--- config.mk ---
export PLATFORM = ihp-sg13g2
export DESIGN_NAME = mem_arbiter
export DESIGN_NICKNAME = d
export VERILOG_FILES = /design/src/rtl/mem_arbiter_pkg.sv /design/src/rtl/arb_wdog.sv /design/src/rtl/mem_arbiter.sv
export SDC_FILE = /design/constraint.sdc
export NUM_CORES = 1
export LEC_CHECK = 0
export BUFFER_PORTS_ARGS = -buffer_cell sg13g2_buf_2
export CAP_MARGIN = 20
export CORE_ASPECT_RATIO = 1.5
export CORE_UTILIZATION = 30
export CTS_BUF_LIST = sg13g2_buf_4
export CTS_CLUSTER_DIAMETER = 60
export DETAILED_ROUTE_END_ITERATION = 12
export SYNTH_ARGS = -nofsm -noshare
export SYNTH_HDL_FRONTEND = slang
export SYNTH_HIERARCHICAL = 1
export SYNTH_SLANG_ARGS = --single-unit
--- constraint.sdc ---
create_clock -name clk -period 1.9 [get_ports clk]
set_input_delay 0.19 -clock clk [delete_from_list [all_inputs] [get_ports clk]]
set_output_delay 0.19 -clock clk [all_outputs]
set_load 0.1 [all_outputs]
--- src/rtl/mem_arbiter_pkg.sv ---
// Shared definitions for the instruction/data memory arbiter: FSM encoding and
// default timing parameters.
package mem_arbiter_pkg;

    typedef enum logic [1:0] {
        ST_IDLE  = 2'd0,
        ST_GNT_I = 2'd1,
        ST_GNT_D = 2'd2
    } arb_state_e;

    localparam int TIMEOUT_DEF    = 15;
    localparam int I_MAX_WAIT_DEF = 4;

endpackage

--- src/rtl/arb_wdog.sv ---
// Grant watchdog: counts granted cycles without m_ready and flags expiry on the
// cycle the count reaches TIMEOUT-1 with the access still outstanding.
module arb_wdog
    import mem_arbiter_pkg::*;
#(
    parameter int TIMEOUT = TIMEOUT_DEF
) (
    input  logic clk,
    input  logic rst,
    input  logic clr,
    input  logic en,
    output logic expire
);

    localparam int              CW   = $clog2(TIMEOUT + 1);
    localparam logic [CW-1:0]   LAST = CW'(TIMEOUT - 1);

    logic [CW-1:0] wait_cnt;

    // NOTE: state uses non-blocking assignments under an async reset so every
    // flop samples pre-edge values and clears the instant rst drops.
    always_ff @(posedge clk or negedge rst) begin
        if (!rst) begin
            wait_cnt <= '0;
        end else if (clr) begin
            wait_cnt <= '0;
        end else if (en) begin
            wait_cnt <= wait_cnt + 1'b1;
        end
    end

    assign expire = en && (wait_cnt == LAST);

endmodule

--- src/rtl/mem_arbiter.sv ---
// Two-port memory arbiter: fetch and load/store share one memory bus, data wins
// ties unless the fetch port has been starved I_MAX_WAIT times in a row.
module mem_arbiter
    import mem_arbiter_pkg::*;
#(
    parameter int TIMEOUT    = TIMEOUT_DEF,
    parameter int I_MAX_WAIT = I_MAX_WAIT_DEF
) (
    input  logic        clk,
    input  logic        rst,
    input  logic        i_req,
    input  logic [31:0] i_addr,
    output logic [31:0] i_data,
    output logic        i_stall,
    input  logic        d_ren,
    input  logic        d_wen,
    input  logic [31:0] d_addr,
    input  logic [31:0] d_wdata,
    output logic [31:0] d_rdata,
    output logic        d_stall,
    output logic        m_req,
    output logic        m_we,
    output logic [31:0] m_addr,
    output logic [31:0] m_wdata,
    input  logic [31:0] m_rdata,
    input  logic        m_ready,
    output logic        bus_err
);

    localparam int            SW         = $clog2(I_MAX_WAIT + 1);
    localparam logic [SW-1:0] STARVE_MAX = SW'(I_MAX_WAIT);

    arb_state_e    state, state_nxt;
    logic          i_done, d_done;
    logic [SW-1:0] starve_cnt;
    logic          d_any, i_pend, d_pend, force_i;
    logic          grant_i, grant_d, wd_en, expire, finish;

    assign d_any   = d_ren | d_wen;
    assign i_pend  = i_req & ~i_done;
    assign d_pend  = d_any & ~d_done;
    assign force_i = i_pend && (starve_cnt == STARVE_MAX);

    assign i_stall = i_pend;
    assign d_stall = d_pend;
    assign m_req   = (state != ST_IDLE);
    assign wd_en   = m_req & ~m_ready;
    assign finish  = m_req & (m_ready | expire);

    arb_wdog #(.TIMEOUT(TIMEOUT)) u_wdog (
        .clk    (clk),
        .rst    (rst),
        .clr    (grant_i | grant_d),
        .en     (wd_en),
        .expire (expire)
    );

    // NOTE: every always_comb output gets a default first so no path can
    // leave it unassigned and infer a latch.
    always_comb begin
        state_nxt = state;
        grant_i   = 1'b0;
        grant_d   = 1'b0;
        case (state)
            ST_IDLE: begin
                if (d_pend && !force_i) begin
                    grant_d   = 1'b1;
                    state_nxt = ST_GNT_D;
                end else if (i_pend) begin
                    grant_i   = 1'b1;
                    state_nxt = ST_GNT_I;
                end
            end
            ST_GNT_I, ST_GNT_D: begin
                if (finish) state_nxt = ST_IDLE;
            end
            default: state_nxt = ST_IDLE;
        endcase
    end

    always_ff @(posedge clk or negedge rst) begin
        if (!rst) begin
            state      <= ST_IDLE;
            m_we       <= 1'b0;
            m_addr     <= '0;
            m_wdata    <= '0;
            i_data     <= '0;
            d_rdata    <= '0;
            i_done     <= 1'b0;
            d_done     <= 1'b0;
            starve_cnt <= '0;
            bus_err    <= 1'b0;
        end else begin
            state   <= state_nxt;
            i_done  <= 1'b0;
            d_done  <= 1'b0;
            bus_err <= finish & ~m_ready;

            if (grant_d) begin
                m_addr  <= d_addr;
                m_we    <= d_wen;
                m_wdata <= d_wdata;
                if (i_pend && starve_cnt != STARVE_MAX) starve_cnt <= starve_cnt + 1'b1;
            end
            if (grant_i) begin
                m_addr     <= i_addr;
                m_we       <= 1'b0;
                m_wdata    <= '0;
                starve_cnt <= '0;
            end

            // A requester that let go mid-access gets neither data nor a done pulse.
            if (finish) begin
                m_we <= 1'b0;
                if (state == ST_GNT_I && i_req) begin
                    i_done <= 1'b1;
                    i_data <= m_ready ? m_rdata : '0;
                end
                if (state == ST_GNT_D && d_any) begin
                    d_done <= 1'b1;
                    d_rdata <= m_ready ? m_rdata : '0;
                end
            end
        end
    end

endmodule
Word-level counts from Yosys, hierarchy flattened
Index checks and enable logic that the tools add are counted.

storage, ports and cells
  register bits after elaboration = 141
  latch bits = 0
  RAM bits = 0
  ROM bits = 0
  bits of input ports = 134
  output and inout bits = 133
  word-level logic and storage cells = 75
  memories = 0

operators by class
  add/sub/neg operators = 2
  multipliers = 0
  div/mod/pow operators = 0
  magnitude comparators = 0
  equal/unequal tests = 7
  shift operators = 0
  mux-type cells = 26
  bitwise logic cells = 11
  reductions and logical operators = 18

operators with widths
  kind                                                 number
  two-way mux 32 bit                                   5
  two-way mux 1 bit                                    12
  two-way mux 3 bit                                    3
  two-way mux 4 bit                                    2
  AND reduction 2 bit                                  4
  nonzero test 2 bit                                   4
  logical AND 1 bit                                    6
  two-way mux 2 bit                                    3
  != test 3 bit, second input constant                 2
  bitwise AND 1 bit                                    5
  adder 4 x 1 -> 4 bit, second input constant          1
  equality test 4 bit, second input constant           1
  one-hot mux 2 bit (2 select lines)                   1
  adder 3 x 1 -> 3 bit, second input constant          1
  equality test 3 bit, second input constant           1
  inverter 1 bit                                       3
  bitwise OR 1 bit                                     3
  nonzero test 3 bit                                   1
  equality test 2 x 1 -> 1 bit, second input constant  1
  equality test 2 bit, second input constant           1
  logical NOT 2 bit                                    1
  != test 2 bit, second input constant                 1
  OR reduction 2 bit                                   1
  logical NOT 1 bit                                    1

Depth between registers and ports, before layout
Gate-level depths: netlist of the first run.

  word-level depth = 10
  depth in mapped cells = 12
  mapped depth without buffers = 9

Modules after synthesis
The synthesis of the first run kept the hierarchy.

modules (own cells, without submodules)
  module       instances  cells an instance  area each (um2)  sequential area each (um2)
  mem_arbiter  1          586                10744.2          6711.5
  arb_wdog     1          17                 328.4            196.0

Worst setup path after synthesis of the first run
No wires, ideal clock.

  kind = reg-to-reg
  from = register state[0]
  to = register i_data[10]
  setup time = 119 ps
  arrival time = 1323 ps
  required time = 1781 ps
  setup slack = 458 ps
  cell stages (with the launch flop) = 13
  path buffers = 4
  clock period less this slack = 1442 ps
  cell sequence = dfrbpq_1 -> buf_8 -> nor2_2 -> nor2_1 -> nand4_1 -> nor2_1 -> or2_1 -> buf_1 -> nand4_1 -> buf_2 -> buf_2 -> a22oi_1 -> inv_1

on the way
  cells in the longest elaborated chain, start to end = 6
  elaborated cells on any way between the ends = 8
  classes of those cells = 1 x eq/ne; 3 x bitwise; 4 x reduce/logical

ends and longest elaborated chain
  element                               line                RTL
  start, declared                       mem_arbiter.sv:33   arb_state_e state, state_nxt;
  start signal, assigned                mem_arbiter.sv:94   state <= state_nxt;
  nonzero test 2 bit                    mem_arbiter.sv:46   assign m_req = (state != ST_IDLE);
  bitwise AND 1 bit                     mem_arbiter.sv:47   assign wd_en = m_req & ~m_ready;
  named net wd_en                       mem_arbiter.sv:37   logic grant_i, grant_d, wd_en, expire, finish;
  logical AND 1 bit                     arb_wdog.sv:32      assign expire = en && (wait_cnt == LAST);
  named net expire                      mem_arbiter.sv:37
  bitwise OR 1 bit                      mem_arbiter.sv:48   assign finish = m_req & (m_ready | expire);
  bitwise AND 1 bit                     mem_arbiter.sv:48
  AND reduction 2 bit (no source line)  n/a
  end signal, assigned                  mem_arbiter.sv:117  i_data <= m_ready ? m_rdata : '0;
  end, declared                         mem_arbiter.sv:13   output logic [31:0] i_data,

The timed path passes the listed nets, and every way through them passes these cells.
A chain may end at the register's enable or synchronous reset.

Worst setup path in the final report of the first run
  from = register starve_cnt[0]
  to = register m_addr[22]

on the way
  cells in the longest elaborated chain, start to end = 7
  elaborated cells on any way between the ends = 10
  classes of those cells = 1 x eq/ne; 5 x mux; 4 x reduce/logical

ends and longest elaborated chain
  element                                                          line                RTL
  start, declared                                                  mem_arbiter.sv:35   logic [SW-1:0] starve_cnt;
  start signal, assigned                                           mem_arbiter.sv:103  if (i_pend && starve_cnt != STARVE_MAX) starve_cnt <= starve_cnt + 1'b1;
  equality test 3 bit *                                            mem_arbiter.sv:42   assign force_i = i_pend && (starve_cnt == STARVE_MAX);
  logical AND 1 bit *                                              mem_arbiter.sv:42
  logical NOT 1 bit *                                              mem_arbiter.sv:66   if (d_pend && !force_i) begin
  logical AND 1 bit *                                              mem_arbiter.sv:66
  two-way mux 1 bit                                                mem_arbiter.sv:66
  two-way mux 1 bit                                                mem_arbiter.sv:64   case (state)
  two-way mux 32 bit / nonzero test 2 bit (equally long branches)  n/a
  end signal, assigned                                             mem_arbiter.sv:100  m_addr <= d_addr;
  end signal, assigned                                             mem_arbiter.sv:106  m_addr <= i_addr;
  end, declared                                                    mem_arbiter.sv:23   output logic [31:0] m_addr,

Every way passes the cells marked *; elsewhere a longest branch is shown, timed or not.

==> parameters.txt, run 1 <==
Parameter                              Value

Outcome
  Status ... complete, but fails checks
  Violated checks ... max-fanout violations

Clock network
  Clock H-tree levels ... 5
  Worst-Skew Late Latency ... 0.39 ns
  TritonCTS Sinks ... 141
  Buffer depth of the longest clock path ... 3
  Total clock buffers created by CTS ... 49
  CTS clock-pin slew for the worst setup and hold paths ... 0.04 ns
  CTS Root Buffer Type ... buf_4
  TritonCTS clock tree ... done

Setup path
  Arrival time reported for the critical path endpoint ... 2.03 ns
  Critical Path Start ... starve_cnt[0]
  Depth of the worst register-to-register path ... 8
  Worst setup path end ... m_addr[22]
  Worst-path fanout max ... 8
  Cells along the critical path ... inv_1, a221oi_1, or2_1, buf_2, buf_1, nand2_1, a22oi_1, dlygate4sd3_1
  Type of the worst setup path ... reg -> reg
  Slowest stage delay, CP ... 0.39 ns
  Crit start category ... flip-flop
  End of the worst register-to-register path ... m_addr[22]
  Top Family by Delay on Critical Path ... buffers and inverters
  Worst path required time ... 2.17 ns
  R2R setup slack ... 0.14 ns
  Worst path buffer plus inverter count ... 4
  Reg2Reg Launch Point ... starve_cnt[0]
  Setup crit end kind ... flip-flop
  Stages on the worst setup path ... 8
  Slowest cell on the critical path ... dlygate4sd3_1

Power
  Switching power share of the total ... 44.6%
  Worst VDD drop ... 8.53 mV
  Power density over the cells ... 979 mW/mm^2
  Part of the total power dissipated in sequential elements ... 39.3%
  Switching Power ... 7.19 mW
  Internal portion of total power ... 8.94 mW
  Logic pwr share ... 49.7%
  Static leakage ... 1350 nW
  Clock network power share ... 11.0%

Placed design
  Count of buffers from port buffering ... 266
  Post-placement cell count ... 913
  Placed standard-cell area ... 0.0136 mm^2
  Placed wire-length estimate after detailed placement ... 22000 um
  Global placement routability congestion ... 0.566

Floorplanning
  Area of the die ... 0.0519 mm^2
  Core ar. ... 0.0361 mm^2
  Width of the chip ... 192 um
  Overall die height ... 270 um
  Initial Utilization ... 30.7%
  Num tapcells ... 0
  Top-Level Pins ... 267
  Number of placement rows ... 61

Global route
  Global Route Usage Sum ... 7.51%
  Pin count of the biggest net entering global routing ... 17
  Number of antenna violations at the first check in global routing ... 0
  Via count of the first global-routing pass ... 6286
  Congestion Overflow GR ... 0
  Wire length of the first global-routing pass ... 44000 um

Yosys
  Mean instance size in the synthesized netlist ... 18.4 um^2
  Total of flip-flops plus latches after synthesis ... 141
  Number of distinct library cell variants in the gate-level netlist after synthesis ... 29
  Synthesized cell area ... 0.0111 mm^2
  Syn Nets ... 737
  Number of warnings printed during yosys synthesis ... 4
  Synthesized instance count ... 603
  Sequential-to-total area share from yosys stat ... 62.4%

Finish
  Most used cells in the layout excluding fill and tap cells ... buf_2 (275), dfrbpq_1 (141), dlygate4sd3_1 (127)
  Synthesis-to-layout area growth ... 48.8%
  Count of placed standard cells in the final layout, fillers left out ... 1104
  Net count reported at finish ... 1227
  Util after Layout ... 45.7%
  Share of layout cells above drive strength 1 ... 30.2%
  Final instance area ... 0.0165 mm^2
  Antenna diode count ... 0
  Leading cell type in the layout, fill and taps excluded ... buf_2

Detailed routing
  Residual antenna-violating net count after detailed routing ... 0
  Number of optimization iterations in the first detailed-route pass ... 5
  Vias/cell ... 5.40
  Detailed-route via count ... 5959
  DRC ... 0
  WL/cell ... 27.1 um
  Number of DRC markers after the initial detailed-route iteration ... 247
  Total length of routed wires ... 29900 um

STA
  Final Hold Vio Count ... 0
  Clk_skew ... 0.0191 ns
  Worst slew pin tran ... 0.329 ns
  Final period demand of the worst path ... 1.76 ns
  RSZ-0062 raised after global routing ... false
  Worst slew margin relative to its limit ... 86.9%
  Post-route setup TNS ... 0 ns
  Share of the clock period used by the worst path ... 92.4%
  Achievable frequency ... 569 MHz
  Number of max-fanout violations in the final report ... 1
  Final setup vio count ... 0
  Max-slew violations ... 0

Hold path
  Hold_sp ... i_addr[8]
  Min-delay worst type ... in -> reg

Job
  Max-cap violation count ... 0
-- metrics by stage --
| stage | worst slack (ns) | power (mW) | hold slack (ns) |
|---|---|---|---|
| 2_1_floorplan | 0.458 | 12.2 | 0.287 |
| 3_3_place_gp | 0.306 | 13.8 | 0.284 |
| 3_5_place_dp | 0.266 | 13.8 | 0.288 |
| 4_1_cts | 0.0975 | 16.2 | 0.00143 |
| 5_1_grt | 0.0228 | 16.8 | 0.00588 |
| 6_report | 0.144 | 16.1 | 0.0423 |
-- sequential cells by signal (all words and copies together) (netlist names), 2 cells and up --
register         flops
d_rdata             32
state                2
i_data              32
u_wdog/wait_cnt      4
m_addr              32
starve_cnt           3
m_wdata             32
-- per-layer routing --
metal	vias to the layer above	GRT usage [%]	share of wire (%)	wire, um
Metal1	3106	-	-	-
Metal3	103	12.0	45	13400
Metal4	0	0.118	2.2	664
Metal5	-	0	0	0
Metal2	2750	18.5	53	15800
-- cells by family (layout without fill, tap and decap cells) --
| kind of cell | after synthesis | count (layout) | share of synthesized area [%] |
|---|---|---|---|
| AO/OA/AOI/OAI | 173 | 173 | 16.4 |
| flip-flops | 141 | 141 | 62.4 |
| XOR/XNOR | 4 | 4 | 0.524 |
| AND/OR/NAND/NOR | 135 | 135 | 10.6 |
| buffers and inverters | 150 | 651 | 10.1 |
-- what timing repair did --
item | CTS | global route
endpoints found under the setup margin | 0 | 19
setup buffers | 0 | 2
hold buffers | 125 | 2
endpoints found under the hold margin | 128 | 2
gates resized for setup | 0 | 1
-- power groups by stage --
| stage | sequential [mW] | clock [mW] | combinational (mW) |
|---|---|---|---|
| after floorplan | 10.6 | 0 | 1.63 |
| after global placement | 6.38 | 0 | 7.38 |
| after detailed placement | 6.40 | 0 | 7.41 |
| after CTS | 6.35 | 1.81 | 8.00 |
| after global routing | 6.45 | 1.95 | 8.41 |
| final | 6.35 | 1.77 | 8.02 |
-- area by class of cell --
cell class / count / area, um^2
fillers: 2093 / 19600
inverters: 106 / 581
repair buffers: 483 / 5160
clock inverters: 13 / 70.8
flip-flops and latches: 141 / 6910
multi-input cells: 312 / 3050
clock buffers: 49 / 711
-- tightest hold or removal path, cell delays in order --
cell and delay (ns):
buf_2 0.06, a21oi_1 0.07, a22oi_1 0.07
-- worst min path at each step --
stage / cells after the start / slack, ns / end
floorplan: 0 / 0.29 / bus_err
global route: 3 / 0.006 / m_addr[8]
CTS: 3 / 0.001 / m_addr[11]
global placement: 2 / 0.28 / m_addr[22]
detailed placement: 2 / 0.29 / m_addr[24]
finish: 3 / 0.04 / m_addr[8]
-- Yosys cell counts (all sizes together) --
cell type	count	area share (%)
or3	1	0.11
nand3	33	2.7
and4	1	0.15
nand4	4	0.39
xor2	3	0.39
nor2	13	0.95
a221oi	1	0.13
nor2b	3	0.25
a21oi	34	2.8
nor3	2	0.23
inv	106	5.2
a21o	33	3.8
nand2	36	2.4
o21ai	39	3.2
and2	33	2.7
dfrbpq	141	62
a22oi	66	6.5
buf	44	4.9
or2	4	0.33
xnor2	1	0.13
nor4	1	0.098
nand2b	4	0.33
No activity file was read; power rests on OpenSTA's default activity.
==> run 2, diff against run 1 <==
--- a/config.mk
+++ b/config.mk
@@ -14,5 +14,4 @@
 export DETAILED_ROUTE_END_ITERATION = 12
 export SYNTH_ARGS = -nofsm -noshare
 export SYNTH_HDL_FRONTEND = slang
-export SYNTH_HIERARCHICAL = 1
 export SYNTH_SLANG_ARGS = --single-unit
==> run 2 against run 1 <==
  * The run still ends with max-fanout violations unresolved
  * First-iteration DRC count increased by 21%
  * Cell count down 2.9%
  * Register-to-register slack better by 0.02 ns
  * Clock power about the same
  * Final area down 0.97%
  * Clock skew fell by 0.0084 ns
  * Non-clock buffer count fell by 1
  * Die area is 0.19% higher
  * Sequential share of layout area up 0.41 points
  * Critical endpoint is now m_addr[12]
  * Highest routed layer unchanged
==> parameters.txt, run 2 <==
Parameter                              Value

Finish
  Net count reported at finish ... 1195 (-2.6%)
  Synthesis-to-layout area growth ... 47.1%
  Number of filler cells placed in the layout ... 2130 (+1.8%)
  Share of layout cells above drive strength 1 ... 31.8% (+1.6 points)
  Leading cell type in the layout, fill and taps excluded ... buf_2
  Antenna diode count ... 0 (unchanged)
  Util after Layout ... 45.2% (-0.44 points)
  Most used cells in the layout excluding fill and tap cells ... buf_2 (276), dfrbpq_1 (141), dlygate4sd3_1 (130)

Global route
  Metal3 usage in global routing ... 10.5% (-1.5 points)
  Congestion Overflow GR ... 0 (unchanged)
  Wire length of the first global-routing pass ... 44600 um (+1.4%)
  Global-route layer with the greatest usage ... Metal2
  Metal4 usage in global routing ... 0% (-0.12 points)
  Global Route Usage Sum ... 7.67% (+0.17 points)
  Number of antenna violations at the first check in global routing ... 0 (unchanged)
  Pin count of the biggest net entering global routing ... 17 (unchanged)
  Metal2 capacity usage during global routing ... 21.2% (+2.7 points)
  Via count of the first global-routing pass ... 6061 (-3.6%)

Outcome
  Violated checks ... max-fanout violations
  Status ... complete, but fails checks

STA
  Clk_skew ... 0.0107 ns (-0.00844 ns)
  Achievable frequency ... 574 MHz (+0.88%)
  Worst slew margin relative to its limit ... 81.4% (-5.5 points)
  Number of max-fanout violations in the final report ... 1 (unchanged)
  Max-slew violations ... 0 (unchanged)
  Final setup vio count ... 0 (unchanged)
  Post-route setup TNS ... 0 ns (unchanged)
  Final Hold Vio Count ... 0 (unchanged)
  Final period demand of the worst path ... 1.74 ns (-0.0154 ns)
  Share of the clock period used by the worst path ... 91.6% (-0.81 points)
  Worst slew pin tran ... 0.467 ns (+0.139 ns)
  RSZ-0062 raised after global routing ... false
  Worst setup slack after layout ... 0.159 ns (+0.0154 ns)

Setup path
  Depth of the worst register-to-register path ... 9 (+1)
  Worst-path fanout max ... 8 (unchanged)
  Most frequent cell on the critical path ... buf_1
  Setup crit end kind ... flip-flop
  End of the worst register-to-register path ... m_addr[12]
  Reg2Reg Launch Point ... d_done
  Slowest stage delay, CP ... 0.39 ns (about the same)
  R2R setup slack ... 0.16 ns (+0.02 ns)
  Arrival time reported for the critical path endpoint ... 2.01 ns (-0.02 ns)
  Crit start category ... flip-flop
  Critical Path Start ... d_done
  Worst setup path end ... m_addr[12]
  Type of the worst setup path ... reg -> reg
  Worst path required time ... 2.17 ns (about the same)
  Cells along the critical path ... or2_2, inv_4, o21ai_1, buf_2, buf_1, buf_1, a21oi_1, a22oi_1, dlygate4sd3_1
  Slowest cell on the critical path ... dlygate4sd3_1

Yosys
  Most common cell in the synthesized netlist ... dfrbpq_1
  Number of distinct library cell variants in the gate-level netlist after synthesis ... 33 (+14%)
  Mean instance size in the synthesized netlist ... 19.6 um^2 (+7.0%)
  Synthesized instance count ... 565 (-6.3%)
  Syn Nets ... 699 (-5.2%)
  Total of flip-flops plus latches after synthesis ... 141 (unchanged)
  Number of warnings printed during yosys synthesis ... 1 (-3)
  Sequential-to-total area share from yosys stat ... 62.2% (-0.14 points)
  Top cells by instance count after synthesis ... dfrbpq_1 (141), inv_1 (103), a22oi_1 (98), and2_1 (37), nand2_1 (37)
  Commonest register cell after synthesis ... dfrbpq_1
  Post-synthesis cell type with the largest combined area ... dfrbpq_1
  Synth top area share ... 62.2% (-0.14 points)
  Synthesized cell area ... 0.0111 mm^2 (+0.23%)
  Main area contributors after synthesis ... dfrbpq_1 (62%), a22oi_1 (9.6%), inv_1 (5.1%)

Power
  Switching power share of the total ... 44.6% (about the same)
  Switching Power ... 7.25 mW (+0.86%)
  Logic pwr share ... 50.2% (+0.5 points)
  Power density over the cells ... 997 mW/mm^2 (+1.9%)
  Clock network power share ... 10.7% (-0.3 points)
  Static leakage ... 1360 nW (+0.33%)
  Worst VDD drop ... 7.87 mV (-7.7%)
  Internal portion of total power ... 9.03 mW (+0.98%)
  Part of the total power dissipated in sequential elements ... 39.1% (-0.2 points)

Placed design
  Count of buffers from port buffering ... 266 (unchanged)
  Worst slack, placed ... 0.448 ns (+0.182 ns)
  Placed wire-length estimate after detailed placement ... 22600 um (+3.0%)
  Global placement routability congestion ... 0.527 (-6.9%)

Floorplanning
  Number of placement rows ... 61 (unchanged)
  Top-Level Pins ... 267 (unchanged)
  Width of the chip ... 192 um (about the same)
  Num tapcells ... 0 (unchanged)
  Initial Utilization ... 30.8% (+0.070 points)
  Core ar. ... 0.0361 mm^2 (unchanged)
  Area of the die ... 0.0520 mm^2 (+0.19%)
  Overall die height ... 271 um (about the same)

Detailed routing
  Total length of routed wires ... 30400 um (+1.6%)
  Number of DRC markers after the initial detailed-route iteration ... 298 (+21%)
  Number of optimization iterations in the first detailed-route pass ... 4 (-1)
  Residual antenna-violating net count after detailed routing ... 0 (unchanged)
  WL/cell ... 28.3 um (+4.7%)
  Vias/cell ... 5.48 (+1.5%)
  DRC ... 0 (unchanged)
  Detailed-route via count ... 5875 (-1.4%)

Clock network
  CTS Root Buffer Type ... buf_4
  Buffer depth of the longest clock path ... 3 (unchanged)
  Worst-Skew Late Latency ... 0.40 ns (about the same)
  TritonCTS Sinks ... 141 (unchanged)
  Total clock buffers created by CTS ... 49 (unchanged)
  CTS clock-pin slew for the worst setup and hold paths ... 0.04 ns (about the same)
  TritonCTS clock tree ... done
  Clock H-tree levels ... 5 (unchanged)

Job
  Max-cap violation count ... 0 (unchanged)

Hold path
  Worst Hold Path Cells ... 5 (+2)
  Min-delay worst type ... in -> reg
## run 2: cell count changes in the layout (fill, tap and decap cells not counted), moves of 3 or more
cell,delta
o21ai_1,-34
nand4_1,-4
and2_1,+4
nor2_1,-4
nand3_1,-30
buf_1,-5
a21oi_2,+4
a22oi_1,+32
dlygate4sd3_1,+3
a21oi_1,-3
## run 2: cells by family (layout without fill, tap and decap cells)
kind of cell,Yosys count,in the layout,synth area share [%]
and+or+nand+nor,106,106,8.36
buffers and inverters,142,649,11.9
DFF,141,141,62.2
xor gates and xnor gates,4,4,0.523
AOI/OAI and AO/OA,172,172,17.0
## run 2: cell type report
class / count / area (um^2) / share of cell area (%)
sequential: 141 / 6910 / 42.3
timing repair buffer: 482 / 5190 / 31.8
multi-input combinational: 282 / 2870 / 17.6
clock buffer: 49 / 711 / 4.36
inverter: 105 / 579 / 3.55
clock inverter: 13 / 70.8 / 0.433
## run 2: critical path, delay by kind of cell, from the launching register on
kind	cells	cell delay, ns
flops	1	0.22
compound gates	3	0.34
simple gates	1	0.15
buf+inv	5	0.93
## run 2: worst min path at each step
stage,from,endpoint,slack [ns]
2_1_floorplan,m_ready,bus_err,0.25
3_3_place_gp,state[1],state[0],0.28
3_5_place_dp,state[1],state[0],0.28
4_1_cts,i_addr[9],m_addr[9],0.0004
5_1_grt,i_req,state[0],0.07
6_report,d_wen,m_we,0.09
## run 2: power groups by stage
| stage | clock (mW) | combinational [mW] | sequential [mW] |
|---|---|---|---|
| floorplan | 0 | 1.98 | 10.6 |
| global placement | 0 | 7.43 | 6.38 |
| detailed placement | 0 | 7.49 | 6.40 |
| CTS | 1.79 | 8.12 | 6.36 |
| global route | 1.93 | 8.56 | 6.46 |
| finish | 1.75 | 8.17 | 6.36 |
## run 2: metrics by stage
step	area, um^2	hold WS [ns]	instances	total power [mW]
after floorplan	11100	0.249	565	12.6
after global placement	13400	0.280	876	13.8
after detailed placement	13400	0.278	876	13.9
after CTS	16300	0.000412	1066	16.3
after global routing	16300	0.0669	1072	17.0
final	16300	0.0866	1072	16.3
## run 2: what timing repair did
action,in CTS,in global routing
setup buffers,0,4
endpoints found under the setup margin,0,8
endpoints found under the hold margin,129,2
resized for setup,0,0
hold buffers,128,2
## run 2: routing by layer
layer	up-vias	wire length, um	part of all wire (%)
Metal3	143	11800	39
Metal4	0	910	3.0
Metal2	2732	17700	58
Metal5	-	0	0
Metal1	3000	-	-
==> run 3, diff against run 2 <==
--- a/config.mk
+++ b/config.mk
@@ -7,11 +7,15 @@
 export LEC_CHECK = 0
 export BUFFER_PORTS_ARGS = -buffer_cell sg13g2_buf_2
 export CAP_MARGIN = 20
+export CELL_PAD_IN_SITES_DETAIL_PLACEMENT = 1
+export CELL_PAD_IN_SITES_GLOBAL_PLACEMENT = 1
 export CORE_ASPECT_RATIO = 1.5
 export CORE_UTILIZATION = 30
 export CTS_BUF_LIST = sg13g2_buf_4
 export CTS_CLUSTER_DIAMETER = 60
 export DETAILED_ROUTE_END_ITERATION = 12
+export PLACE_DENSITY_LB_ADDON = 0.1
+export SLEW_MARGIN = 5
 export SYNTH_ARGS = -nofsm -noshare
 export SYNTH_HDL_FRONTEND = slang
 export SYNTH_SLANG_ARGS = --single-unit
==> run 3 against run 2 <==
  * Clock skew is essentially flat
  * Critical endpoint unchanged
  * Largest cell class unchanged
  * Sequential share of layout area increased by 0.40 points
  * Cell count fell by 1.0%
  * The flow still finishes with violations (max-fanout violations)
  * Setup slack worse by 0.026 ns
==> parameters.txt, run 3 (synthesized netlist as in run 2, its figures left out) <==
Parameter                              Value

Outcome
  Status ... complete, but fails checks
  Violated checks ... max-fanout violations

STA
  Final Hold Vio Count ... 0 (unchanged)
  Achievable frequency ... 566 MHz (-1.4%)
  Number of max-fanout violations in the final report ... 1 (unchanged)
  Worst hold margin ... 0.0338 ns (-0.0527 ns)
  Worst slew pin tran ... 0.382 ns (-0.0860 ns)
  Max-slew violations ... 0 (unchanged)
  Share of the clock period used by the worst path ... 93.0% (+1.3 points)
  Worst slew margin relative to its limit ... 84.8% (+3.4 points)
  Clk_skew ... 0.0108 ns (+0.0000937 ns)
  Final setup vio count ... 0 (unchanged)
  Final period demand of the worst path ... 1.77 ns (+0.0256 ns)

Hold path
  Worst Hold Path Cells ... 3 (-2)
  Hold_sp ... i_addr[15]
  Min-delay worst type ... in -> reg
  Terminating pin of the worst hold path ... m_addr[15]

Detailed routing
  Detailed-route via count ... 5709 (-2.8%)
  Number of optimization iterations in the first detailed-route pass ... 4 (unchanged)
  Vias/cell ... 5.38 (-1.8%)
  Total length of routed wires ... 31400 um (+3.4%)
  Residual antenna-violating net count after detailed routing ... 0 (unchanged)
  DRC ... 0 (unchanged)
  Number of DRC markers after the initial detailed-route iteration ... 207 (-31%)
  WL/cell ... 29.6 um (+4.5%)

Clock network
  TritonCTS clock tree ... done
  CTS clock-pin slew for the worst setup and hold paths ... 0.04 ns (about the same)
  Clock H-tree levels ... 5 (unchanged)
  Total clock buffers created by CTS ... 49 (unchanged)
  Worst-Skew Late Latency ... 0.38 ns (-0.02 ns)
  CTS Root Buffer Type ... buf_4
  Buffer depth of the longest clock path ... 3 (unchanged)
  TritonCTS Sinks ... 141 (unchanged)

Setup path
  Slowest cell on the critical path ... dlygate4sd3_1
  Arrival time reported for the critical path endpoint ... 2.03 ns (+0.02 ns)
  Worst-path fanout max ... 8 (unchanged)
  Reg2Reg Launch Point ... starve_cnt[0]
  Crit start category ... flip-flop
  Type of the worst setup path ... reg -> reg
  Setup crit end kind ... flip-flop
  Depth of the worst register-to-register path ... 9 (unchanged)
  Worst path required time ... 2.16 ns (about the same)
  Most frequent cell on the critical path ... buf_2
  Cells along the critical path ... nor2_1, a221oi_1, buf_2, nand2b_1, buf_2, buf_1, nand2_1, a22oi_1, dlygate4sd3_1
  End of the worst register-to-register path ... m_addr[12]
  Slowest stage delay, CP ... 0.40 ns (about the same)
  R2R setup slack ... 0.13 ns (-0.03 ns)

Power
  Static leakage ... 1270 nW (-6.5%)
  Internal portion of total power ... 8.87 mW (-1.7%)
  Worst VDD drop ... 8.67 mV (+10%)
  Part of the total power dissipated in sequential elements ... 39.6% (+0.5 points)
  Switching Power ... 7.25 mW (about the same)
  Overall power consumption ... 16.1 mW (-0.92%)
  Clock network power share ... 10.9% (+0.2 points)
  Power density over the cells ... 997 mW/mm^2 (about the same)
  Switching power share of the total ... 45.0% (+0.42 points)
  Logic pwr share ... 49.5% (-0.7 points)

Placed design
  Count of buffers from port buffering ... 266 (unchanged)
  Placed wire-length estimate after detailed placement ... 24000 um (+6.0%)
  Global placement routability congestion ... 0.552 (+4.8%)
  Post-placement cell count ... 873 (-0.34%)
  Placed standard-cell area ... 0.0134 mm^2 (-0.23%)

Job
  Max-cap violation count ... 0 (unchanged)

Global route
  Metal2 capacity usage during global routing ... 19.7% (-1.6 points)
  Global-route layer with the greatest usage ... Metal2
  Wire length of the first global-routing pass ... 47100 um (+5.5%)
  Congestion Overflow GR ... 0 (unchanged)
  Global Route Usage Sum ... 7.97% (+0.30 points)
  Via count of the first global-routing pass ... 6431 (+6.1%)
  Number of antenna violations at the first check in global routing ... 0 (unchanged)
  Metal4 usage in global routing ... 0% (unchanged)
  Pin count of the biggest net entering global routing ... 17 (unchanged)
  Metal3 usage in global routing ... 12.8% (+2.3 points)

Floorplanning
  Overall die height ... 271 um (unchanged)
  Initial Utilization ... 30.8% (unchanged)
  Area of the die ... 0.0520 mm^2 (unchanged)
  Num tapcells ... 0 (unchanged)
  Number of placement rows ... 61 (unchanged)
  Width of the chip ... 192 um (unchanged)
  Top-Level Pins ... 267 (unchanged)
  Core ar. ... 0.0361 mm^2 (unchanged)

Finish
  Count of placed standard cells in the final layout, fillers left out ... 1061 (-1.0%)
  Most used cells in the layout excluding fill and tap cells ... buf_2 (275), dfrbpq_1 (141), dlygate4sd3_1 (123)
  Net count reported at finish ... 1184 (-0.92%)
  Share of layout cells above drive strength 1 ... 32.0% (+0.14 points)
  Leading cell type in the layout, fill and taps excluded ... buf_2
  Final instance area ... 0.0162 mm^2 (-0.93%)
  Synthesis-to-layout area growth ... 45.7%
  Number of filler cells placed in the layout ... 2482 (+17%)
  Util after Layout ... 44.8% (-0.42 points)
  Antenna diode count ... 0 (unchanged)
run 3: changes by cell type in the layout (fill, tap and decap cells not counted), sizes merged:
| cell | before | now |
|---|---|---|
| dlygate4sd3 | 130 | 123 |
| buf | 401 | 397 |
run 3: critical path: cells and delay by family, from the launching register on:
| family | cells | cell delay, ns |
|---|---|---|
| buf+inv | 4 | 0.87 |
| simple gates | 3 | 0.29 |
| flops | 1 | 0.25 |
| compound gates | 2 | 0.24 |
run 3: per-stage QoR:
| stage | TNS (ns) | setup WS (ns) |
|---|---|---|
| after CTS | 0 | 0.0349 |
| after global placement | 0 | 0.465 |
| after detailed placement | 0 | 0.414 |
| final | 0 | 0.134 |
| after floorplan | 0 | 0.607 |
| after global routing | -0.00743 | -0.00743 |
run 3: repair_timing:
| action | in CTS | in global routing |
|---|---|---|
| hold buffers | 117 | 6 |
| endpoints found under the hold margin | 128 | 6 |
| setup buffers | 0 | 3 |
| resized for setup | 0 | 1 |
| endpoints found under the setup margin | 0 | 9 |
run 3: worst max-delay path by stage:
stage | from | end | slack [ns] | cells after the start
6_report | starve_cnt[0] | m_addr[12] | 0.13 | 9
5_1_grt | starve_cnt[0] | m_addr[12] | -0.007 | 9
4_1_cts | starve_cnt[0] | m_addr[17] | 0.03 | 8
3_5_place_dp | d_wen | m_addr[17] | 0.41 | 8
3_3_place_gp | d_wen | m_addr[16] | 0.46 | 8
2_1_floorplan | i_done | m_addr[15] | 0.61 | 7
run 3: final cells by class:
type / instances / area (um^2) / share of cell area, %
Multi-Input combinational cell: 282 / 2870 / 17.7
Clock inverter: 13 / 70.8 / 0.438
Clock buffer: 49 / 711 / 4.40
Inverter: 105 / 579 / 3.58
Timing Repair Buffer: 471 / 5030 / 31.1
Sequential cell: 141 / 6910 / 42.7
run 3: metal layers:
layer | wire length (um) | up-vias
Metal1 | - | 2990
Metal3 | 14400 | 31
Metal4 | 291 | 0
Metal5 | 0 | -
Metal2 | 16700 | 2688
run 3: power by group through the flow:
| stage | clock [mW] | combinational [mW] | sequential, mW |
|---|---|---|---|
| floorplan | 0 | 1.98 | 10.6 |
| CTS | 1.82 | 8.00 | 6.41 |
| global placement | 0 | 7.43 | 6.42 |
| global route | 1.96 | 8.39 | 6.51 |
| detailed placement | 0 | 7.54 | 6.44 |
| finish | 1.75 | 7.98 | 6.39 |
